--- src/rtl/uart_frame_pkg.sv ---
// uart_frame_pkg: shared constants and enums for the UART command-frame parser.
// UART_FRAME_CSUM_EN selects whether frames carry a trailing XOR checksum byte.
package uart_frame_pkg;

  localparam logic [7:0] SYNC_BYTE = 8'hA5;

  typedef enum logic [2:0] {
    IDLE,
    CMD,
    LEN,
    PAYLOAD,
    CSUM,
    EMIT
  } state_e;

  typedef enum logic [1:0] {
    NONE,
    BAD_LEN,
    BAD_CSUM,
    TIMEOUT
  } drop_e;

endpackage

--- src/rtl/uart_frame_buf.sv ---
// uart_frame_buf: MAX_LEN x 8 simple dual-port payload store.
// One write port, registered read port with one cycle of latency.
module uart_frame_buf #(
  parameter int DEPTH = 32,
  parameter int AW    = 5
) (
  input  logic          i_clk,
  input  logic          i_we,
  input  logic [AW-1:0] i_waddr,
  input  logic [7:0]    i_wdata,
  input  logic          i_re,
  input  logic [AW-1:0] i_raddr,
  output logic [7:0]    o_rdata
);

  logic [7:0] mem_q [DEPTH];
  logic [7:0] rdata_q;

  always_ff @(posedge i_clk) begin
    if (i_we) mem_q[i_waddr] <= i_wdata;
    if (i_re) rdata_q <= mem_q[i_raddr];
  end

  assign o_rdata = rdata_q;

endmodule

--- src/rtl/uart_frame_parser.sv ---
// uart_frame_parser: assembles A5/CMD/LEN/payload frames from the RX FIFO and
// replays the payload as a CMD-tagged stream. UART_FRAME_CSUM_EN adds a CSUM byte.
module uart_frame_parser
  import uart_frame_pkg::*;
#(
  parameter int MAX_LEN     = 32,
  parameter int TIMEOUT_CYC = 50000
) (
  input  logic       i_clk,
  input  logic       i_rst,
  input  logic [7:0] i_rx_data,
  input  logic       i_rx_ready,
  output logic       o_rx_req,
  output logic [7:0] o_cmd,
  output logic [7:0] o_data,
  output logic       o_valid,
  input  logic       i_ready,
  output logic       o_last,
  output logic       o_frame_err,
  output logic [7:0] o_err_cnt
);

  localparam int AW = (MAX_LEN > 1) ? $clog2(MAX_LEN) : 1;
  localparam int TW = $clog2(TIMEOUT_CYC + 1);
  localparam logic [7:0]    MAX_B    = 8'(MAX_LEN);
  localparam logic [TW-1:0] TMO_LAST = TW'(TIMEOUT_CYC - 1);

  state_e        state_q, state_d;
  state_e        post_st;
  drop_e         rsn;
  logic [7:0]    cmd_q, cmd_d;
  logic [7:0]    len_q, len_d;
  logic [7:0]    idx_q, idx_d, idx_nx;
  logic [7:0]    err_cnt_q;
  logic [TW-1:0] tmo_q, tmo_d;
  logic          valid_q, valid_d;
  logic          pop_q, err_q;
  logic          pop, last, drop, csum_bad;
  logic          we, re;
  logic [AW-1:0] raddr;
  logic [7:0]    rdata;

`ifdef UART_FRAME_CSUM_EN
  logic [7:0] csum_q, csum_d;

  always_comb begin
    csum_d = csum_q;
    if (pop) begin
      unique case (state_q)
        CMD:          csum_d = i_rx_data;
        LEN, PAYLOAD: csum_d = csum_q ^ i_rx_data;
        default:      ;
      endcase
    end
  end

  always_ff @(posedge i_clk) begin
    if (!i_rst) csum_q <= '0;
    else        csum_q <= csum_d;
  end

  assign csum_bad = (i_rx_data != csum_q);
  assign post_st  = CSUM;
`else
  assign csum_bad = 1'b0;
  assign post_st  = EMIT;
`endif

  // FIFO ready lags a pop by one cycle, so never pop back to back
  assign pop    = i_rst && i_rx_ready && !pop_q && (state_q != EMIT);
  assign idx_nx = idx_q + 8'd1;
  assign last   = valid_q &&
                  ((len_q == 8'd0) || (idx_q == len_q - 8'd1));
  assign drop   = (rsn != NONE);

  always_comb begin
    state_d = state_q;
    cmd_d   = cmd_q;
    len_d   = len_q;
    idx_d   = idx_q;
    valid_d = valid_q;
    rsn     = NONE;
    we      = 1'b0;
    re      = 1'b0;
    raddr   = idx_q[AW-1:0];
    tmo_d   = '0;

    if (!pop && (state_q inside {CMD, LEN, PAYLOAD, CSUM})) begin
      tmo_d = tmo_q + TW'(1);
      if (tmo_q == TMO_LAST) rsn = TIMEOUT;
    end

    unique case (state_q)
      IDLE: begin
        if (pop && (i_rx_data == SYNC_BYTE)) state_d = CMD;
      end
      CMD: begin
        if (pop) begin
          cmd_d   = i_rx_data;
          state_d = LEN;
        end
      end
      LEN: begin
        if (pop) begin
          len_d = i_rx_data;
          idx_d = 8'd0;
          if (i_rx_data > MAX_B) rsn = BAD_LEN;
          else if (i_rx_data == 8'd0) state_d = post_st;
          else state_d = PAYLOAD;
        end
      end
      PAYLOAD: begin
        if (pop) begin
          we    = 1'b1;
          idx_d = idx_nx;
          if (idx_q == len_q - 8'd1) begin
            idx_d   = 8'd0;
            state_d = post_st;
          end
        end
      end
      CSUM: begin
        if (pop) begin
          if (csum_bad) rsn = BAD_CSUM;
          else state_d = EMIT;
        end
      end
      EMIT: begin
        if (!valid_q) begin
          re      = 1'b1;
          valid_d = 1'b1;
        end else if (i_ready) begin
          if (last) begin
            valid_d = 1'b0;
            state_d = IDLE;
          end else begin
            idx_d = idx_nx;
            re    = 1'b1;
            raddr = idx_nx[AW-1:0];
          end
        end
      end
      default: state_d = IDLE;
    endcase

    if (drop) state_d = IDLE;
  end

  always_ff @(posedge i_clk) begin
    if (!i_rst) begin
      state_q   <= IDLE;
      cmd_q     <= '0;
      len_q     <= '0;
      idx_q     <= '0;
      tmo_q     <= '0;
      valid_q   <= 1'b0;
      pop_q     <= 1'b0;
      err_q     <= 1'b0;
      err_cnt_q <= '0;
    end else begin
      state_q <= state_d;
      cmd_q   <= cmd_d;
      len_q   <= len_d;
      idx_q   <= idx_d;
      tmo_q   <= tmo_d;
      valid_q <= valid_d;
      pop_q   <= pop;
      err_q   <= drop;
      if (drop && (err_cnt_q != 8'hFF)) err_cnt_q <= err_cnt_q + 8'd1;
    end
  end

  always_ff @(posedge i_clk) begin
    if (i_rst) begin
      assert (!(pop_q && pop));
      if (rsn == BAD_CSUM) assert (state_q == CSUM);
    end
  end

  uart_frame_buf #(
    .DEPTH (MAX_LEN),
    .AW    (AW)
  ) u_buf (
    .i_clk   (i_clk),
    .i_we    (we),
    .i_waddr (idx_q[AW-1:0]),
    .i_wdata (i_rx_data),
    .i_re    (re),
    .i_raddr (raddr),
    .o_rdata (rdata)
  );

  assign o_rx_req    = pop;
  assign o_cmd       = cmd_q;
  assign o_data      = (valid_q && (len_q != 8'd0)) ? rdata : 8'h00;
  assign o_valid     = valid_q;
  assign o_last      = last;
  assign o_frame_err = err_q;
  assign o_err_cnt   = err_cnt_q;

endmodule

--- config.mk ---
export PLATFORM = ihp-sg13g2
export DESIGN_NAME = uart_frame_parser
export DESIGN_NICKNAME = d
export VERILOG_FILES = /design/src/rtl/uart_frame_pkg.sv /design/src/rtl/uart_frame_buf.sv /design/src/rtl/uart_frame_parser.sv
export SDC_FILE = /design/constraint.sdc
export NUM_CORES = 1
export LEC_CHECK = 0
export BUFFER_PORTS_ARGS = -buffer_cell sg13g2_buf_4
export CELL_PAD_IN_SITES_DETAIL_PLACEMENT = 1
export CELL_PAD_IN_SITES_GLOBAL_PLACEMENT = 2
export CORE_MARGIN = 25
export CORE_UTILIZATION = 35
export CTS_BUF_LIST = sg13g2_buf_4 sg13g2_buf_8
export CTS_CLUSTER_SIZE = 8
export DETAILED_ROUTE_END_ITERATION = 6
export PLACE_DENSITY_LB_ADDON = 0.1
export SYNTH_ARGS = -nofsm -noshare
export SYNTH_HDL_FRONTEND = slang
export SYNTH_HIERARCHICAL = 1
export SYNTH_SLANG_ARGS = --single-unit
--- constraint.sdc ---
create_clock -name i_clk -period 3 [get_ports i_clk]
set_input_delay 0.6 -clock i_clk [delete_from_list [all_inputs] [get_ports i_clk]]
set_output_delay 0.6 -clock i_clk [all_outputs]
set_load 0.02 [all_outputs]
==> results of run 1 <==
-- synth_stat cells (11+ instances only) --
library cell  count
nand3_1          16
nor2_1           73
nand2_1          49
a21oi_1          30
inv_1            14
buf_2            37
xor2_1           15
nor2b_1          13
nand4_1          11
mux4_1           55
buf_1            50
nand2b_1         24
and2_1           24
a22oi_1          15
xnor2_1          17
dfrbpq_1        318
mux2_1          339
nor3_1           15
-- through the flow --
step,power (mW),instances
3_5_place_dp,6.06,1572
6_report,8.30,1623
2_1_floorplan,5.99,1509
5_1_grt,8.56,1623
3_3_place_gp,6.06,1572
4_1_cts,8.37,1623
-- cells by family after synthesis --
| logic type | after synthesis | share of synthesized area |
|---|---|---|
| other cells | 2 | 0.000508 |
| compound gates | 59 | 0.0204 |
| flops | 318 | 0.546 |
| mux | 394 | 0.289 |
| buf+inv | 124 | 0.0468 |
| xor+xnor | 32 | 0.0163 |
| simple gates | 264 | 0.0815 |
-- registers in the layout, indices dropped and copies added, names as in the netlist, 3 cells and up --
register       count
idx_q              8
len_q              8
o_cmd              8
o_err_cnt          8
state_q            3
tmo_q             16
u_buf/mem_q      256
u_buf/o_rdata      8
-- report_power, final --
group	internal [mW]	switching, mW	total (mW)
Sequential	5.78	0.0146	5.79
Combinational	0.0704	0.139	0.209
Clock	1.21	1.09	2.30
-- layout make-up --
class                           instances  area [µm²]  share of cell area
Inverter                               14        76.2             0.00235
Timing Repair Buffer                  173        1650              0.0511
Multi-Input combinational cell        749       11600               0.359
Clock buffer                           49        1160              0.0357
Tie cell                              318        2310              0.0712
Sequential cell                       318       15600               0.481
Clock inverter                          2        10.9            0.000336
-- worst register-to-register path, stage by stage, from the launching register on --
cell	delay (ns)
dfrbpq_1	0.24
or4_1	0.29
nor4_2	0.16
nor3_1	0.08
nor4_2	0.15
nand2b_2	0.16
xnor2_1	0.13
buf_8	0.12
buf_2	0.13
buf_2	0.18
buf_1	0.26
mux4_1	0.21
mux4_1	0.21
a22oi_1	0.09
nand2_1	0.06
-- routing by layer --
| layer | up-vias | routed length (µm) | GRT usage |
|---|---|---|---|
| Metal2 | 4343 | 28800 | 0.149 |
| Metal1 | 5105 | - | - |
| Metal5 | - | 0 | 0 |
| Metal3 | 22 | 26800 | 0.116 |
| Metal4 | 0 | 140 | 0 |
-- how the worst min path moves through the flow --
stage                               to  slack [ns]  cells after the start
global placement              o_cmd[2]        0.30                      2
detailed placement            o_cmd[5]        0.30                      2
CTS                           o_cmd[2]        0.32                      2
finish                        o_cmd[2]        0.31                      2
floorplan                     tmo_q[0]        0.28                      1
global route        u_buf/mem_q[14][0]        0.32                      1
-- cell usage in the layout (no fill, tap or decap), types with 11 or more instances in the layout --
| cell | netlist | layout |
|---|---|---|
| nand2_1 | 49 | 49 |
| buf_1 | 50 | 119 |
| nand2b_1 | 24 | 24 |
| buf_8 | 8 | 54 |
| nand3_1 | 16 | 16 |
| dfrbpq_1 | 318 | 318 |
| xnor2_1 | 17 | 17 |
| nor3_1 | 15 | 15 |
| mux4_1 | 55 | 55 |
| buf_4 | 10 | 42 |
| nor2b_1 | 13 | 13 |
| nor2_1 | 73 | 73 |
| nand4_1 | 11 | 11 |
| a22oi_1 | 15 | 15 |
| xor2_1 | 15 | 15 |
| tiehi | 2 | 318 |
| and2_1 | 24 | 24 |
| a21oi_1 | 30 | 30 |
| inv_1 | 14 | 16 |
| mux2_1 | 339 | 339 |
==> reports/metrics.cfg, run 1 <==
[cells_and_area]
layout-drive-gt1-share = 0.0702
fillers = 5231
fin_util = 0.401
syn_to_final_growth_pct = 13.5
fin_area_um2 = 32400
nets = 1635
diodes = 0

[place]
post-place-ws_ns = 0.253
detailedPlacementHpwl_um = 41300
io_buffers = 39
placed_area_um2 = 31200
place_congestion = 0.469

[status]
status = finished clean

[synthesis]
yosys_warnings = 4
ys_seq_elements = 318
ys_seq_area_frac = 0.546
syn_avg_cell_area_um2 = 23.9
synthFlopType = dfrbpq_1
post-synth-top-area-fraction = 0.546
synthTopCellsByArea = dfrbpq_1, mux2_1, mux4_1
yosys.area.top_type = dfrbpq_1
netlist_area_um2 = 28600
syn_inst = 1193
yosysUniqueCellTypes = 37

[timing]
slew_violations = 0
slew_headroom = 0.760
max_freq_ghz = 0.384
clock-skew-final_ns = 0.00892
drv_fanout = 0
min_period_ns = 2.61
whs_ns = 0.310
finalSetupTns_ns = 0
hold_viol = 0
rsz0062_at_grt = no
setup_viol = 0
fin_ws_ns = 0.393
tightest_slew_ns = 0.602
fin_crit_sh = 0.869

[worst_setup_path]
crit-reg2reg-capture = u_buf/o_rdata[3]
cp-end-kind = flop
cp_cell_sequence = or4_1 -> nor4_2 -> nor3_1 -> nor4_2 -> nand2b_2 -> xnor2_1 -> buf_8 -> buf_2 -> buf_2 -> buf_1 -> mux4_1 -> mux4_1 -> a22oi_1 -> nand2_1
startpoint_type = flop
crit_buf_inv = 4
path_depth = 14
cp_slowest_stage_delay_ns = 0.29
cp_data_required_time_ns = 3.18
crit_start = len_q[1]
ff2ff_path_depth = 14
rrSetupSlack_ns = 0.39
arrival_ns = 2.79
criticalPathCategory = flop to flop
cp-endpoint = u_buf/o_rdata[3]
critPathMaxFanout = 8
cpLargestDelayFamily = simple AND/OR/NAND/NOR gates
r2r_start = len_q[1]
critPathSlowestCell = or4_1

[die]
die_width_um = 336
start_util = 0.353
taps = 0
core_area_um2 = 80800
num_rows = 75
die_area_um2 = 113000
dieHeight_um = 336
io_pins = 40

[drt]
drt_iter0_drc = 281
drtAntennaViolNets = 0
vias = 9470
drcViolationCount = 0
drt_first_pass_iters = 4
post_drt_wl_per_cell_um = 34.3
finalWirelength_um = 55700
via_per_inst = 5.83

[global_routing]
antenna_found_initial = 0
first_global_vias = 10900
grt_max_degree = 9
grt_pass1_wl_um = 83600
grt_use_total = 0.0657
overflow = 0

[power]
p_leak_nw = 3070
peakVddDrop_uv = 2540
power_density_nw_per_um2 = 256

[clock_tree]
ctsResizeCount = 0
clockBufferDepth = 3
cts.sinks = 318
cts_setup_buffers = 0
cts_root_buffer = buf_8
cts_tree = built
clock_latency_ns = 0.31
cts_made_buffers = 49
path_clk_slew_ns = 0.04
ctsHoldBuffers = 0
cts-htree-levels = 3

[worst_hold_path]
min-delay-start = o_cmd[2]
worstHoldPathType = flop to flop

[run]
maxCapViolations = 0

(Power assumes the default switching activity.)
==> run 2, diff against run 1 <==
--- a/config.mk
+++ b/config.mk
@@ -9,7 +9,7 @@
 export CELL_PAD_IN_SITES_DETAIL_PLACEMENT = 1
 export CELL_PAD_IN_SITES_GLOBAL_PLACEMENT = 2
 export CORE_MARGIN = 25
-export CORE_UTILIZATION = 35
+export CORE_UTILIZATION = 48
 export CTS_BUF_LIST = sg13g2_buf_4 sg13g2_buf_8
 export CTS_CLUSTER_SIZE = 8
 export DETAILED_ROUTE_END_ITERATION = 6
==> run 2 against run 1 <==
Critical path depth did not move. Total power down 0.43%. Sequential cell count is the same. First-iteration DRC count grew 64%. Sequential power about the same. Sequential share of layout area barely moved. Clock-buffer cell count stayed put. Register-to-register slack worse by 0.18 ns. Maximum frequency decreased by 6.4%. Global-route usage up 1.8 points. Core utilization is 15 points higher. Clock skew grew 0.0047 ns. Largest cell class unchanged. Highest routed layer unchanged.
==> reports/metrics.cfg, run 2 (synthesis results as in run 1) <==
[die]
die_width_um = 294
io_pins = 40
num_rows = 64
dieHeight_um = 294
die_area_um2 = 86400
taps = 0
start_util = 0.485
core_area_um2 = 58900

[worst_setup_path]
critPathMaxFanout = 7
cp-end-kind = flop
critPathSlowestCell = mux4_1
cpLargestDelayFamily = simple AND/OR/NAND/NOR gates
startpoint_type = flop
cp_data_required_time_ns = 3.17
cp_cell_sequence = or4_1 -> and2_1 -> a221oi_1 -> nor4_2 -> nand2b_2 -> buf_1 -> nor2_1 -> xor2_1 -> buf_1 -> buf_1 -> mux4_1 -> mux4_1 -> a22oi_1 -> nand2_1
cp_slowest_stage_delay_ns = 0.32
crit_buf_inv = 3
arrival_ns = 2.95
criticalPathCategory = flop to flop
crit_top_cell = buf_1

[power]
power_density_nw_per_um2 = 255
power_mw = 8.26
p_clk_frac = 0.273
p_leak_nw = 1690
p_comb_frac = 0.026
peakVddDrop_uv = 3000
p_sw_mw = 1.21
seq_power_share = 0.701
internal-power_mw = 7.06
netSwitchingFraction = 0.146

[drt]
vias = 9564
drcViolationCount = 0
drt_iter0_drc = 462
drtAntennaViolNets = 0
via_per_inst = 5.87
finalWirelength_um = 53600
post_drt_wl_per_cell_um = 32.9
drt_first_pass_iters = 4

[timing]
fin_ws_ns = 0.213
finalSetupTns_ns = 0
max_freq_ghz = 0.359
whs_ns = 0.311
drv_fanout = 0
rsz0062_at_grt = no
slew_headroom = 0.729
hold_viol = 0
slew_violations = 0
min_period_ns = 2.79
fin_crit_sh = 0.929
clock-skew-final_ns = 0.0136
setup_viol = 0
tightest_slew_ns = 0.680

[clock_tree]
cts.sinks = 318
clock_latency_ns = 0.30
cts-htree-levels = 3
cts_made_buffers = 49
ctsHoldBuffers = 0
cts_root_buffer = buf_8
cts_tree = built
clockBufferDepth = 3
path_clk_slew_ns = 0.03

[global_routing]
antenna_found_initial = 0
grt_use_total = 0.0833
overflow = 0
grt_pass1_wl_um = 82600
grt_max_degree = 9
first_global_vias = 11000

[cells_and_area]
regMostFlops = u_buf/mem_q
final_common_cell = mux2_1
largest_register_ffs = 256
fillers = 3516
nets = 1641
final_cells = 1629
top_regs = u_buf/mem_q x256, tmo_q x16
fin_area_um2 = 32400
syn_to_final_growth_pct = 13.5
final_cell_mix = mux2_1, dfrbpq_1, tiehi
diodes = 0
fin_util = 0.551
layout-drive-gt1-share = 0.0712

[place]
post-place-cells = 1578
place_congestion = 0.491
post-place-ws_ns = 0.0826
io_buffers = 39
detailedPlacementHpwl_um = 40500
placed_area_um2 = 31300

[run]
maxCapViolations = 0

[worst_hold_path]
worstHoldPathType = flop to flop

[status]
status = finished clean

## run 2: cell types whose count changed in the layout (fill, tap and decap cells not counted)
cell and change:
buf_2 +5, buf_1 +4, buf_4 -1, buf_8 -2
## run 2: cell type report
type | instances | area (µm²) | share of cell area
timing repair buffer | 179 | 1670 | 0.0514
clock inverter | 2 | 10.9 | 0.000336
multi-input combinational | 749 | 11600 | 0.359
tie | 318 | 2310 | 0.0712
sequential | 318 | 15600 | 0.481
inverter | 14 | 76.2 | 0.00235
clock buffer | 49 | 1160 | 0.0357
## run 2: repair_timing
action	4_1_cts	5_1_grt
endpoints found under the setup margin	0	1
setup buffers	0	0
gates resized for setup	0	1
## run 2: routing by layer
metal | wire length [µm] | global-route usage | vias to the layer above | share of wire
Metal3 | 25100 | 0.141 | 41 | 0.47
Metal2 | 28300 | 0.197 | 4413 | 0.53
Metal4 | 229 | 0.000401 | 0 | 0.0043
Metal5 | 0 | 0 | - | 0
Metal1 | - | - | 5110 | -
## run 2: final timing paths
kind	to	startpoint	slack, ns	cells past startpoint
worst min register to register	o_cmd[7]	o_cmd[7]	0.31	2
worst min-delay path	o_cmd[7]	o_cmd[7]	0.31	2
worst max register to register	u_buf/o_rdata[1]	len_q[0]	0.21	14
worst max-delay path	u_buf/o_rdata[1]	len_q[0]	0.21	14
## run 2: worst reg2reg max path: cells and delay by family (launching register included)
family	cells	stage delay (ns)
AOI/OAI and AO/OA	2	0.29
and+or+nand+nor	6	0.78
muxes	2	0.59
DFF	1	0.24
xor gates and xnor gates	1	0.17
buffers and inverters	3	0.60
## run 2: power by group through the flow
stage | logic (mW) | clock network [mW] | registers (mW)
after global routing | 0.240 | 2.47 | 5.79
after global placement | 0.203 | 0 | 5.85
final | 0.211 | 2.26 | 5.79
after detailed placement | 0.206 | 0 | 5.85
after floorplan | 0.144 | 0 | 5.84
after CTS | 0.207 | 2.30 | 5.79
